$ cat config.mk
export PLATFORM = asap7
export DESIGN_NAME = px_adc_capture
export DESIGN_NICKNAME = d
export VERILOG_FILES = /design/src/rtl/px_adc_capture.sv
export SDC_FILE = /design/constraint.sdc
export NUM_CORES = 1
export LEC_CHECK = 0
export BUFFER_PORTS_ARGS = -buffer_cell BUFx2_ASAP7_75t_R
export CORE_ASPECT_RATIO = 1.2
export CORE_MARGIN = 1.5
export CORE_UTILIZATION = 30
export CORNER = BC
export CTS_CLUSTER_SIZE = 10
export DETAILED_ROUTE_END_ITERATION = 6
export PLACE_DENSITY = 0.54
export REMOVE_ABC_BUFFERS = 1
export SLEW_MARGIN = 30
export SYNTH_ARGS = -nofsm -noshare
export SYNTH_HDL_FRONTEND = slang
export SYNTH_SLANG_ARGS = --single-unit
export TNS_END_PERCENT = 1
$ cat constraint.sdc
# times in ps, capacitances in fF
create_clock -name clk -period 180 [get_ports clk]
set_input_delay 18 -clock clk [delete_from_list [all_inputs] [get_ports clk]]
set_output_delay 18 -clock clk [all_outputs]
set_load 0.5 [all_outputs]
$ cat src/rtl/px_adc_capture.sv
// -----------------------------------------------------------------------------
// px_adc_capture
//   Serial front end for the four pixel ADCs. One start request runs one
//   conversion frame on the shared chip-select / serial-clock bus and
//   deserialises the four ADC data lines in parallel. The frame is
//   LEAD_ZEROS leading bits followed by ADC_BITS data bits, MSB first.
//   The four samples are presented together with a one-cycle valid strobe.
//   A leading bit read back as 1 is reported per channel in frame_err.
//
//   Frame sequence: IDLE -> SETUP (cs low, sclk high) -> SHIFT (FRAME_BITS
//   sclk periods) -> QUIET (cs high) -> IDLE. Starts that arrive while the
//   block is busy are dropped.
//
// Ports
//   clk            in   system clock
//   reset          in   asynchronous reset, active-high
//   start          in   one-cycle request to begin a frame (ignored when busy)
//   px0..3_adc_din in   serial data from pixel ADC 0..3, synchronous to clk
//   px_adc_cs      out  chip select, active-low, shared by all four ADCs
//   px_adc_sclk    out  serial clock, idles high
//   busy           out  high from the cycle after an accepted start until
//                       the quiet period ends
//   sample_valid   out  one-cycle strobe; sample_data/frame_err update here
//   sample_data    out  {px3, px2, px1, px0}, ADC_BITS per field
//   frame_err      out  per-channel flag: a leading bit was read back as 1
// -----------------------------------------------------------------------------
module px_adc_capture #(
  parameter int ADC_BITS     = 12,
  parameter int LEAD_ZEROS   = 4,
  parameter int SCLK_DIV     = 2,
  parameter int QUIET_CYCLES = 4
) (
  input  logic                    clk,
  input  logic                    reset,
  input  logic                    start,
  input  logic                    px0_adc_din,
  input  logic                    px1_adc_din,
  input  logic                    px2_adc_din,
  input  logic                    px3_adc_din,
  output logic                    px_adc_cs,
  output logic                    px_adc_sclk,
  output logic                    busy,
  output logic                    sample_valid,
  output logic [4*ADC_BITS-1:0]   sample_data,
  output logic [3:0]              frame_err
);

  localparam int FRAME_BITS = LEAD_ZEROS + ADC_BITS;
  localparam int NUM_CH     = 4;

  localparam int DIV_W   = (SCLK_DIV > 1) ? $clog2(SCLK_DIV) : 1;
  localparam int BIT_W   = $clog2(FRAME_BITS);
  localparam int QUIET_W = (QUIET_CYCLES > 1) ? $clog2(QUIET_CYCLES) : 1;

  localparam logic [DIV_W-1:0]   DIV_LAST   = DIV_W'(SCLK_DIV - 1);
  localparam logic [BIT_W-1:0]   BIT_LAST   = BIT_W'(FRAME_BITS - 1);
  localparam logic [QUIET_W-1:0] QUIET_LAST = QUIET_W'(QUIET_CYCLES - 1);

  typedef enum logic [1:0] {
    IDLE  = 2'd0,
    SETUP = 2'd1,
    SHIFT = 2'd2,
    QUIET = 2'd3
  } state_t;

  // Data field of a received frame: the low ADC_BITS bits.
  function automatic logic [ADC_BITS-1:0] payload_of(input logic [FRAME_BITS-1:0] frame);
    return frame[ADC_BITS-1:0];
  endfunction

  // Any leading bit that came back as 1 marks the frame as suspect.
  function automatic logic lead_err_of(input logic [FRAME_BITS-1:0] frame);
    return |frame[FRAME_BITS-1:ADC_BITS];
  endfunction

  state_t                  state_q, state_d;
  logic [DIV_W-1:0]        div_q, div_d;
  logic [BIT_W-1:0]        bit_q, bit_d;
  logic [QUIET_W-1:0]      quiet_q, quiet_d;
  logic                    cs_q, cs_d;
  logic                    sclk_q, sclk_d;
  logic                    busy_q, busy_d;
  logic                    valid_q, valid_d;
  logic [4*ADC_BITS-1:0]   sample_data_q, sample_data_d;
  logic [NUM_CH-1:0]       frame_err_q, frame_err_d;

  logic [NUM_CH-1:0]       din;
  logic                    shift_en;
  logic [FRAME_BITS-1:0]   shreg_q [NUM_CH];

  assign din = {px3_adc_din, px2_adc_din, px1_adc_din, px0_adc_din};

  // ---------------------------------------------------------------------------
  // Next-state and output decode
  // ---------------------------------------------------------------------------
  always_comb begin
    state_d       = state_q;
    div_d         = div_q;
    bit_d         = bit_q;
    quiet_d       = quiet_q;
    cs_d          = cs_q;
    sclk_d        = sclk_q;
    busy_d        = busy_q;
    valid_d       = 1'b0;
    sample_data_d = sample_data_q;
    frame_err_d   = frame_err_q;
    shift_en      = 1'b0;

    unique case (state_q)
      IDLE: begin
        if (start) begin
          state_d = SETUP;
          cs_d    = 1'b0;
          sclk_d  = 1'b1;
          busy_d  = 1'b1;
          div_d   = '0;
        end
      end

      SETUP: begin
        if (div_q == DIV_LAST) begin
          state_d = SHIFT;
          div_d   = '0;
          bit_d   = '0;
          sclk_d  = 1'b0;
        end else begin
          div_d = div_q + 1'b1;
        end
      end

      SHIFT: begin
        if (div_q != DIV_LAST) begin
          div_d = div_q + 1'b1;
        end else begin
          div_d = '0;
          if (!sclk_q) begin
            // End of the low phase: this edge raises sclk and captures din.
            sclk_d   = 1'b1;
            shift_en = 1'b1;
          end else if (bit_q == BIT_LAST) begin
            // End of the last high phase: close the frame and publish it.
            // The last bit was captured at the preceding rising sclk edge,
            // so the shift registers already hold the complete frame.
            state_d = QUIET;
            cs_d    = 1'b1;
            sclk_d  = 1'b1;
            valid_d = 1'b1;
            quiet_d = '0;
            bit_d   = '0;
            for (int k = 0; k < NUM_CH; k++) begin
              sample_data_d[k*ADC_BITS +: ADC_BITS] = payload_of(shreg_q[k]);
              frame_err_d[k]                        = lead_err_of(shreg_q[k]);
            end
          end else begin
            bit_d  = bit_q + 1'b1;
            sclk_d = 1'b0;
          end
        end
      end

      QUIET: begin
        if (quiet_q == QUIET_LAST) begin
          state_d = IDLE;
          busy_d  = 1'b0;
          quiet_d = '0;
        end else begin
          quiet_d = quiet_q + 1'b1;
        end
      end

      default: begin
        state_d = IDLE;
      end
    endcase
  end

  // ---------------------------------------------------------------------------
  // Control and output registers
  // ---------------------------------------------------------------------------
  always_ff @(posedge clk or posedge reset) begin
    if (reset) begin
      state_q       <= IDLE;
      div_q         <= '0;
      bit_q         <= '0;
      quiet_q       <= '0;
      cs_q          <= 1'b1;
      sclk_q        <= 1'b1;
      busy_q        <= 1'b0;
      valid_q       <= 1'b0;
      sample_data_q <= '0;
      frame_err_q   <= '0;
    end else begin
      state_q       <= state_d;
      div_q         <= div_d;
      bit_q         <= bit_d;
      quiet_q       <= quiet_d;
      cs_q          <= cs_d;
      sclk_q        <= sclk_d;
      busy_q        <= busy_d;
      valid_q       <= valid_d;
      sample_data_q <= sample_data_d;
      frame_err_q   <= frame_err_d;
    end
  end

  // ---------------------------------------------------------------------------
  // Deserialisers: every bit is overwritten during a frame, so no reset
  // ---------------------------------------------------------------------------
  always_ff @(posedge clk) begin
    if (shift_en) begin
      for (int k = 0; k < NUM_CH; k++) begin
        shreg_q[k] <= {shreg_q[k][FRAME_BITS-2:0], din[k]};
      end
    end
  end

  assign px_adc_cs    = cs_q;
  assign px_adc_sclk  = sclk_q;
  assign busy         = busy_q;
  assign sample_valid = valid_q;
  assign sample_data  = sample_data_q;
  assign frame_err    = frame_err_q;

endmodule

==> impl_metrics.tcl, run 1 <==
set metrics [dict create \
    area_delta_synth_final_pct 24.2 \
    cts_sinks 129 \
    worstHoldPathType "in2reg" \
    ys_async_sr_fraction_pct 50.4 \
    worst_ep_required_time_ps 229 \
    grt_remaining_overflow 0 \
    post-route-worst-setup-slack_ps -3.53 \
    utilization_after_layout_pct 38.0 \
    tightestPinTransition_ps 54.5 \
    min_from "px3_adc_din" \
    finalClockSkew_ps 3.83 \
    synth_cells 513 \
    core.rowCount 65 \
    power.static_leakage_nw 59.5 \
    port_buffers 62 \
    clock_insertion_delay_at_the_later_pin_of_the_skew_report_ps 62 \
    avgSynthCellArea_um2 0.155 \
    htreeDepth 4 \
    layout.nets 688 \
    yosysSeqAreaShare_pct 54.6 \
    peak_vdd_ir_uv 7400 \
    io_pins 63 \
    post_route_cells_drive_above_1_share_pct 40.3 \
    total_power_mw 2.18 \
    yosys_warnings 1 \
    fin_setup_tns_ps -19.0 \
    grt_pass1_vias 4683 \
    timing.critical_path.fanout_max 24 \
    cts_tree "done" \
    grt_start_max_net_pins 36 \
    initial_utilization_pct 30.6 \
    route.top_layer_used "M7" \
    timing_max_transition_violations_final 0 \
    postSynth.topFlopCell "DFFASRHQNx1_ASAP7_75t_R" \
    clk_pin_slew_worst_paths_ps 14 \
    totalWireLength_um 1390 \
    grt_pass1_wl_um 2310 \
    die_x_extent_um 17.8 \
    cts_made_buffers 17 \
    r2r_end "shreg_q[2][5]" \
    final.period_utilization_pct 102 \
    detail_route.wl_per_cell_um 1.69 \
    synth_seq_cells 129 \
    crit_path_end_kind "flop" \
    status "complete, but fails checks" \
    hold_depth 5 \
    detailroute.via_count 4712 \
    drt-initial-drc-count 122 \
    failed_checks "negative setup slack" \
    floorplan.die.height_um 20.8 \
    timing.setup.critical_path_class "reg2reg" \
    netlist_area_pre_place_um2 79.3 \
    globalplace.congestion 0.549 \
    final_hold_viol_count 0 \
    clk_path_buf_depth 2 \
    n_antenna_cell 0 \
    place.detailed.instances 769 \
    core_area_um2 260 \
    clock.fmax_mhz 5450 \
    period_needed_ps 184 \
    routed_via_density 5.72 \
    p_per_area_mw_per_mm2 22100 \
    reg2reg_from "state_q[0]" \
    clock_tree.root_cell "BUFx4_ASAP7_75t_R" \
    reg2reg_setup_slack_ps -4 \
    maxCapViolCount 0 \
    drt-m2-wl_um 594 \
    setup_viol 10 \
    relSlewSlack_pct 83.0 \
    fp.dieArea_um2 371 \
    grt_setup_unrepaired "true" \
    drtPass1Iterations 4 \
    critPathArrivalTime_ps 232 \
    detailroute.wirelength.m3_um 675 \
    min_to "shreg_q[3][0]" \
    drt_drc_violations_left 0 \
    postRouteAntennaNets 0 \
    setup.worst_path.start_class "flop" \
    finalNonFillerCells 824 \
    wl_m4_um 81 \
    place.detailed.hpwl_um 986 \
    netlist-cell-type-count 31 \
    gr-usage-all-layers_pct 4.74 \
    worst_r2r_path_depth 5 \
]
==> where the power goes <==
part | switching (mW) | total [mW] | leakage [nW] | internal, mW
combinational | 0.0342 | 0.0577 | 38.4 | 0.0234
sequential | 0.0255 | 0.866 | 15.9 | 0.841
clock | 0.476 | 1.25 | 5.18 | 0.778
total | 0.535 | 2.18 | 59.5 | 1.64
==> kinds of logic (layout without fill, tap and decap cells) <==
kind of cell	Yosys count	after routing	share of synthesized area (%)
AND/OR/NAND/NOR	146	146	17.7
AO/OA/AOI/OAI	139	139	19.4
flip-flops	129	129	54.6
buffers and inverters	96	213	7.81
XOR/XNOR	2	2	0.404
other	1	65	0.0551
==> layer usage <==
layer | track usage, % | vias up
M7 | 0.0756 | -
M6 | 0 | 2
M5 | 1.46 | 2
M4 | 1.93 | 55
M3 | 9.25 | 160
M2 | 10.5 | 2583
M1 | - | 1910
==> what timing repair did <==
item | CTS | global route
hold endpoints to repair | 55 | 4
setup endpoints to repair | 0 | 36
hold buffers | 17 | 2
gates resized for setup | 0 | 15
setup buffers | 0 | 3
==> critical path, stage by stage (launching register included) <==
cell and delay (ps):
DFFASRHQNx1_ASAP7_75t_R 55, BUFx3_ASAP7_75t_R 21, NAND2x1_ASAP7_75t_R 11, OR3x2_ASAP7_75t_R 34, BUFx12f_ASAP7_75t_R 20, AOI21x1_ASAP7_75t_R 14
==> per-stage QoR <==
stage	hold WS, ps	setup WS [ps]	cell area, um2
floorplan	21.6	-143	78.8
global placement	30.3	5.86	90.5
detailed placement	30.7	4.79	90.5
CTS	0.323	2.58	97.4
global route	1.55	-12.3	98.6
finish	4.31	-3.53	98.6
==> state kept, by name (all words and copies together), names as in the netlist <==
register and flops:
px_adc_cs 1, sample_data 48, sample_valid 1, state_q 2, div_q 1, px_adc_sclk 1, shreg_q 64, bit_q 4
busy 1, frame_err 4, quiet_q 2
==> placed cells by master (no fill, tap or decap), drive strengths merged <==
cell,count
OA211,3
NAND2,53
AND3,4
INV,74
OR2,4
AND4,1
AND5,5
AO21,12
DFFASRHQN,65
OA21,50
XOR2,1
XNOR2,1
OR5,1
AND2,61
OA222,1
NOR3,1
OAI22,1
NOR2,6
AOI21,65
OAI21,3
TIEHI,65
AO22,1
DFFHQN,64
BUF,139
OR4,2
AOI211,3
OR3,8
==> cell usage after synthesis (3+ instances only) <==
library cell	instances	area share [%]
DFFHQNx1_ASAP7_75t_R	64	24
DFFASRHQNx1_ASAP7_75t_R	65	31
OAI21x1_ASAP7_75t_R	3	0.44
OR3x1_ASAP7_75t_R	8	0.88
AOI21x1_ASAP7_75t_R	65	9.6
BUFx4f_ASAP7_75t_R	8	1.2
AND3x1_ASAP7_75t_R	4	0.44
AND5x2_ASAP7_75t_R	5	1.8
OR2x2_ASAP7_75t_R	4	0.44
NAND2x1_ASAP7_75t_R	53	5.8
BUFx2_ASAP7_75t_R	6	0.55
BUFx6f_ASAP7_75t_R	9	1.7
AND2x2_ASAP7_75t_R	61	6.7
AO21x1_ASAP7_75t_R	12	1.3
OA211x2_ASAP7_75t_R	3	0.44
OA21x2_ASAP7_75t_R	50	6.4
NOR2x1_ASAP7_75t_R	6	0.66
BUFx3_ASAP7_75t_R	7	0.77
INVx1_ASAP7_75t_R	65	3.6
AOI211x1_ASAP7_75t_R	3	0.66
==> final cells by class <==
type / instances / area, um2
Multi-Input combinational cell: 287 / 30.0
Tap cell: 130 / 3.79
Timing Repair Buffer: 115 / 10.1
Clock inverter: 8 / 0.744
Inverter: 66 / 2.93
Tie cell: 65 / 2.84
Fill cell: 1235 / 161
Clock buffer: 24 / 4.86
Sequential cell: 129 / 43.3
==> worst max-delay path by stage <==
stage	to	start	slack (ps)	cells past startpoint
floorplan	shreg_q[0][10]	state_q[1]	-143	4
global placement	sample_data[8]	bit_q[1]	6	6
detailed placement	quiet_q[1]	bit_q[0]	5	5
CTS	sample_data[35]	bit_q[2]	3	6
global route	shreg_q[2][5]	state_q[0]	-12	5
finish	shreg_q[2][5]	state_q[0]	-4	5
Power figures use the tool's default switching activity.
==> run 2: changes to the inputs <==
--- a/config.mk
+++ b/config.mk
@@ -12,8 +12,10 @@
 export CORNER = BC
 export CTS_CLUSTER_SIZE = 10
 export DETAILED_ROUTE_END_ITERATION = 6
+export MAX_ROUTING_LAYER = M5
 export PLACE_DENSITY = 0.54
 export REMOVE_ABC_BUFFERS = 1
+export SKIP_LAST_GASP = 1
 export SLEW_MARGIN = 30
 export SYNTH_ARGS = -nofsm -noshare
 export SYNTH_HDL_FRONTEND = slang
==> run 2 against run 1 <==
The run still ends with negative setup slack unresolved; clock power is 10% lower; critical path depth stayed put; final area is 0.92% lower; sequential share of layout area is 0.41 points higher; worst hold slack better by 0.055 ps; wire length is 2.4% higher; critical path type unchanged; highest routed layer is now M5.
==> impl_metrics.tcl, run 2 (same netlist as run 1, synthesis figures left out) <==
set metrics [dict create \
    setup_viol 1 \
    tightestPinTransition_ps 47.6 \
    setup.worst_path.start_class "flop" \
    switching_share_of_power_pct 26.4 \
    grt_pass1_wl_um 2360 \
    reg2reg_from "bit_q[0]" \
    clock_insertion_delay_at_the_later_pin_of_the_skew_report_ps 61 \
    fin_setup_tns_ps -0.644 \
    grt_pass1_vias 4798 \
    timing.setup.critical_path_class "reg2reg" \
    place.detailed.instances 771 \
    floorplan.die.height_um 20.8 \
    crit_path_end_kind "flop" \
    postRouteAntennaNets 0 \
    layout.cells.most_common "BUFx2_ASAP7_75t_R" \
    power.static_leakage_nw 58.1 \
    relSlewSlack_pct 85.1 \
    globalRoutem4Util_pct 2.09 \
    combinationalPowerShare_pct 2.8 \
    finalClockSkew_ps 3.96 \
    largest-register "shreg_q" \
    detail_route.wl_per_cell_um 1.71 \
    layout.nets 695 \
    worst_r2r_path_depth 5 \
    htreeDepth 4 \
    worstHoldPathType "in2reg" \
    r2r_end "quiet_q[1]" \
    final_hold_viol_count 0 \
    netSwitchingPower_mw 0.540 \
    drt_drc_violations_left 0 \
    top_usage_layer "M2" \
    clock_tree.root_cell "BUFx4_ASAP7_75t_R" \
    io_pins 63 \
    finalNonFillerCells 831 \
    clk_pin_slew_worst_paths_ps 12 \
    internal-power_mw 1.50 \
    post_route_cells_drive_above_1_share_pct 40.8 \
    place.detailed.hpwl_um 1010 \
    cts_made_buffers 17 \
    globalplace.congestion 0.548 \
    core_area_um2 260 \
    grt_remaining_overflow 0 \
    hold_depth 5 \
    timing_max_transition_violations_final 0 \
    totalWireLength_um 1420 \
    power.sequential.fraction_pct 42.4 \
    port_buffers 62 \
    drtPass1Iterations 2 \
    layout_common_cells "BUFx2_ASAP7_75t_R (87), AOI21x1_ASAP7_75t_R (65), DFFASRHQNx1_ASAP7_75t_R (65), TIEHIx1_ASAP7_75t_R (65), DFFHQNx1_ASAP7_75t_R (64)" \
    cts_tree "done" \
    critPathArrivalTime_ps 236 \
    reg2reg_setup_slack_ps -0.6 \
    design_area_um2 97.7 \
    place_area_um2 90.6 \
    maxCapViolCount 0 \
    filler_cell_count 1274 \
    routed_via_density 5.75 \
    globalRoutem3Util_pct 9.80 \
    final.period_utilization_pct 100 \
    gr-usage-all-layers_pct 6.35 \
    cts_sinks 129 \
    core.rowCount 65 \
    area_delta_synth_final_pct 23.1 \
    worst_ep_required_time_ps 236 \
    min_to "shreg_q[0][0]" \
    min_from "px0_adc_din" \
    status "complete, but fails checks" \
    global_route.usage.m2_pct 10.6 \
    fp.dieArea_um2 371 \
    drt-initial-drc-count 94 \
    n_antenna_cell 0 \
    period_needed_ps 181 \
    total_power_mw 2.04 \
    p_per_area_mw_per_mm2 20900 \
    die_x_extent_um 17.8 \
    timing.critical_path.fanout_max 7 \
    grt_setup_unrepaired "true" \
    grt_start_max_net_pins 34 \
    clkPwrFrac_pct 54.8 \
    failed_checks "negative setup slack" \
    clk_path_buf_depth 2 \
    detailroute.via_count 4779 \
    post-route-worst-setup-slack_ps -0.644 \
    max_ffs_per_register 64 \
    peak_vdd_ir_uv 8140 \
    clock.fmax_mhz 5540 \
    initial_utilization_pct 30.6 \
]
-- run 2: cell count changes in the layout (fill, tap and decap cells not counted), moves of 3 or more --
| cell | previous run | this run |
|---|---|---|
| BUFx3_ASAP7_75t_R | 19 | 26 |
| BUFx12f_ASAP7_75t_R | 3 | 0 |
| BUFx2_ASAP7_75t_R | 80 | 87 |
| INVx4_ASAP7_75t_R | 1 | 4 |
| BUFx4f_ASAP7_75t_R | 6 | 3 |
-- run 2: how the worst max path moves through the flow --
stage | end | startpoint | depth (start not counted)
floorplan | shreg_q[0][10] | state_q[1] | 4
global placement | shreg_q[3][3] | state_q[1] | 5
global route | shreg_q[3][0] | px_adc_sclk | 7
detailed placement | shreg_q[3][8] | state_q[1] | 5
finish | quiet_q[1] | bit_q[0] | 5
CTS | shreg_q[2][5] | state_q[1] | 5
-- run 2: per-stage QoR --
step	hold WS, ps	setup slack [ps]	utilization [%]
4_1_cts	4.48	-1.24	37.5
3_5_place_dp	33.7	2.92	34.9
5_1_grt	2.06	-4.10	37.6
3_3_place_gp	33.6	5.43	34.9
2_1_floorplan	21.6	-143	-
6_report	4.37	-0.644	37.6
-- run 2: what timing repair did --
action | 4_1_cts | 5_1_grt
endpoints found under the setup margin | 6 | 61
pin swaps | 1 | 1
endpoints found under the hold margin | 23 | 0
setup buffers | 2 | 3
gates resized for setup | 0 | 2
hold buffers | 22 | 0
gates cloned | 0 | 1
-- run 2: power by group through the flow --
stage / logic (mW) / registers [mW] / clock network [mW]
after global routing: 0.0627 / 0.867 / 1.17
after detailed placement: 0.0473 / 0.888 / 0
after CTS: 0.0579 / 0.867 / 1.14
final: 0.0576 / 0.866 / 1.12
after global placement: 0.0464 / 0.888 / 0
after floorplan: 0.0372 / 0.885 / 0
-- run 2: critical path: stages (launching register included) --
cell and delay [ps]:
DFFASRHQNx1_ASAP7_75t_R 51, BUFx3_ASAP7_75t_R 24, OR4x1_ASAP7_75t_R 34, OA211x2_ASAP7_75t_R 28, OR2x2_ASAP7_75t_R 18, AO22x1_ASAP7_75t_R 18
-- run 2: cell type report --
| cell class | instances | area (um2) | area share [%] |
|---|---|---|---|
| sequential | 129 | 43.3 | 44.3 |
| multi-input combinational | 287 | 29.8 | 30.5 |
| timing repair buffer | 122 | 10.0 | 10.3 |
| clock buffer | 22 | 3.98 | 4.08 |
| tap | 130 | 3.79 | 3.88 |
| inverter | 66 | 2.93 | 3.00 |
| tie | 65 | 2.84 | 2.91 |
| clock inverter | 10 | 0.933 | 0.956 |
-- run 2: per-layer routing --
metal | wire length [um] | up-vias
M4 | 88 | 42
M2 | 580 | 2649
M3 | 713 | 164
M5 | 42 | 0
M7 | 0 | -
M1 | - | 1924
M6 | 0 | 0
==> run 3: changes to the inputs <==
--- a/config.mk
+++ b/config.mk
@@ -14,7 +14,6 @@
 export DETAILED_ROUTE_END_ITERATION = 6
 export MAX_ROUTING_LAYER = M5
 export PLACE_DENSITY = 0.54
-export REMOVE_ABC_BUFFERS = 1
 export SKIP_LAST_GASP = 1
 export SLEW_MARGIN = 30
 export SYNTH_ARGS = -nofsm -noshare
==> run 3 against run 2 <==
Critical endpoint is now shreg_q[0][1]; the flow still finishes with violations (negative setup slack); largest power group unchanged; worst hold slack gained 0.19 ps; combinational power is essentially flat; non-clock buffer count shrank 10.
==> impl_metrics.tcl, run 3 (same netlist as run 1, synthesis figures left out) <==
set metrics [dict create \
    layout.nets 685 \
    p_per_area_mw_per_mm2 21500 \
    port_buffers 62 \
    grt_setup_unrepaired "true" \
    status "complete, but fails checks" \
    relSlewSlack_pct 81.6 \
    fin_setup_tns_ps -2.10 \
    cts_repair_resize_count 0 \
    setup.worst_path.start_class "flop" \
    drtPass1Iterations 4 \
    final_hold_viol_count 0 \
    post-route-worst-setup-slack_ps -1.01 \
    period_needed_ps 181 \
    totalWireLength_um 1360 \
    peak_vdd_ir_uv 9120 \
    gr-usage-all-layers_pct 6.12 \
    core_area_um2 260 \
    drt-initial-drc-count 60 \
    design_area_um2 97.6 \
    maxCapViolCount 0 \
    utilization_after_layout_pct 37.6 \
    cts_sinks 129 \
    grt_start_max_net_pins 35 \
    min_from "px2_adc_din" \
    post_route_cells_drive_above_1_share_pct 39.8 \
    n_antenna_cell 0 \
    final.period_utilization_pct 101 \
    clk_pin_slew_worst_paths_ps 13 \
    max_ffs_per_register 64 \
    finalClockSkew_ps 4.32 \
    layout_common_cells "BUFx2_ASAP7_75t_R (82), AOI21x1_ASAP7_75t_R (65), DFFASRHQNx1_ASAP7_75t_R (65), TIEHIx1_ASAP7_75t_R (65)" \
    cp_startpoint "state_q[1]" \
    timing_max_transition_violations_final 0 \
    die_x_extent_um 17.8 \
    drt_drc_violations_left 0 \
    clock_tree.root_cell "BUFx4_ASAP7_75t_R" \
    reg2reg_setup_slack_ps -1 \
    place_area_um2 91.0 \
    cts_tree "done" \
    postCtsSetupRepairBufs 0 \
    failed_checks "negative setup slack" \
    worstHoldPathType "in2reg" \
    io_pins 63 \
    clock_insertion_delay_at_the_later_pin_of_the_skew_report_ps 62 \
    place.detailed.hpwl_um 990 \
    area_delta_synth_final_pct 23.0 \
    grt_remaining_overflow 0 \
    timing.setup.critical_path_class "reg2reg" \
    total_power_mw 2.10 \
    floorplan.die.height_um 20.8 \
    clk_path_buf_depth 2 \
    crit_path_end_kind "flop" \
    postRouteAntennaNets 0 \
    clock.fmax_mhz 5520 \
    tightestPinTransition_ps 58.8 \
    power.static_leakage_nw 58.1 \
    layout.cells.most_common "BUFx2_ASAP7_75t_R" \
    reg2reg_from "state_q[1]" \
    grt_pass1_wl_um 2260 \
    htreeDepth 4 \
    initial_utilization_pct 30.6 \
    largest-register "shreg_q" \
    core.rowCount 65 \
    routed_via_density 5.72 \
    detailroute.via_count 4697 \
    globalplace.congestion 0.585 \
    setup_viol 4 \
    worst_ep_required_time_ps 237 \
    critPathArrivalTime_ps 238 \
    timing.critical_path.fanout_max 34 \
    fp.dieArea_um2 371 \
    cts_made_buffers 17 \
    detail_route.wl_per_cell_um 1.66 \
    grt_pass1_vias 4666 \
]
[run 3: cell count changes in the layout (fill, tap and decap cells not counted), moves of 2 or more]
cell	before	now
BUFx3_ASAP7_75t_R	26	18
BUFx2_ASAP7_75t_R	87	82
BUFx4f_ASAP7_75t_R	3	6
BUFx24_ASAP7_75t_R	0	2
BUFx6f_ASAP7_75t_R	10	12
INVx4_ASAP7_75t_R	4	2
INVx6_ASAP7_75t_R	2	0
[run 3: worst paths after layout]
| check | to | cells after the start |
|---|---|---|
| max | shreg_q[0][1] | 6 |
| max in group asynchronous | sample_valid | 6 |
| min reg2reg | shreg_q[2][15] | 1 |
| max reg2reg | shreg_q[0][1] | 6 |
| min in group asynchronous | quiet_q[1] | 5 |
| min | shreg_q[2][0] | 5 |
[run 3: timing repair]
item	CTS	global route
hold buffers	19	0
setup endpoints to repair	0	32
hold endpoints to repair	25	0
[run 3: where the power goes]
part           internal [mW]  switching (mW)
logic                 0.0227          0.0345
registers              0.841          0.0253
clock network          0.727           0.448
[run 3: area by class of cell]
type	count	area, um2
fillers	1239	162
flip-flops and latches	129	43.3
multi-input cells	287	29.8
repair buffers	112	9.67
clock buffers	26	4.75
well taps	130	3.79
inverters	66	2.92
tie cells	65	2.84
clock inverters	6	0.496
[run 3: stage by stage]
stage                     hold slack (ps)  worst slack [ps]  cells
after floorplan                      21.6              3.79    577
after global placement               33.6              7.10    770
after detailed placement             34.2              5.88    770
after CTS                            1.43              1.35    821
after global routing                 1.19             -4.23    821
final                                4.55             -1.01    821
[run 3: layer usage]
layer / track usage [%] / wire [um]
M7: - / 0
M4: 1.96 / 77
M6: - / 0
M2: 10.0 / 566
M5: 1.81 / 51
M3: 9.24 / 668
[run 3: worst max-delay path: stages (launching register included)]
cell and delay [ps]:
DFFASRHQNx1_ASAP7_75t_R 47, BUFx6f_ASAP7_75t_R 21, INVx2_ASAP7_75t_R 9, AND4x2_ASAP7_75t_R 31, BUFx6f_ASAP7_75t_R 19, AND2x2_ASAP7_75t_R 24, AOI21x1_ASAP7_75t_R 7
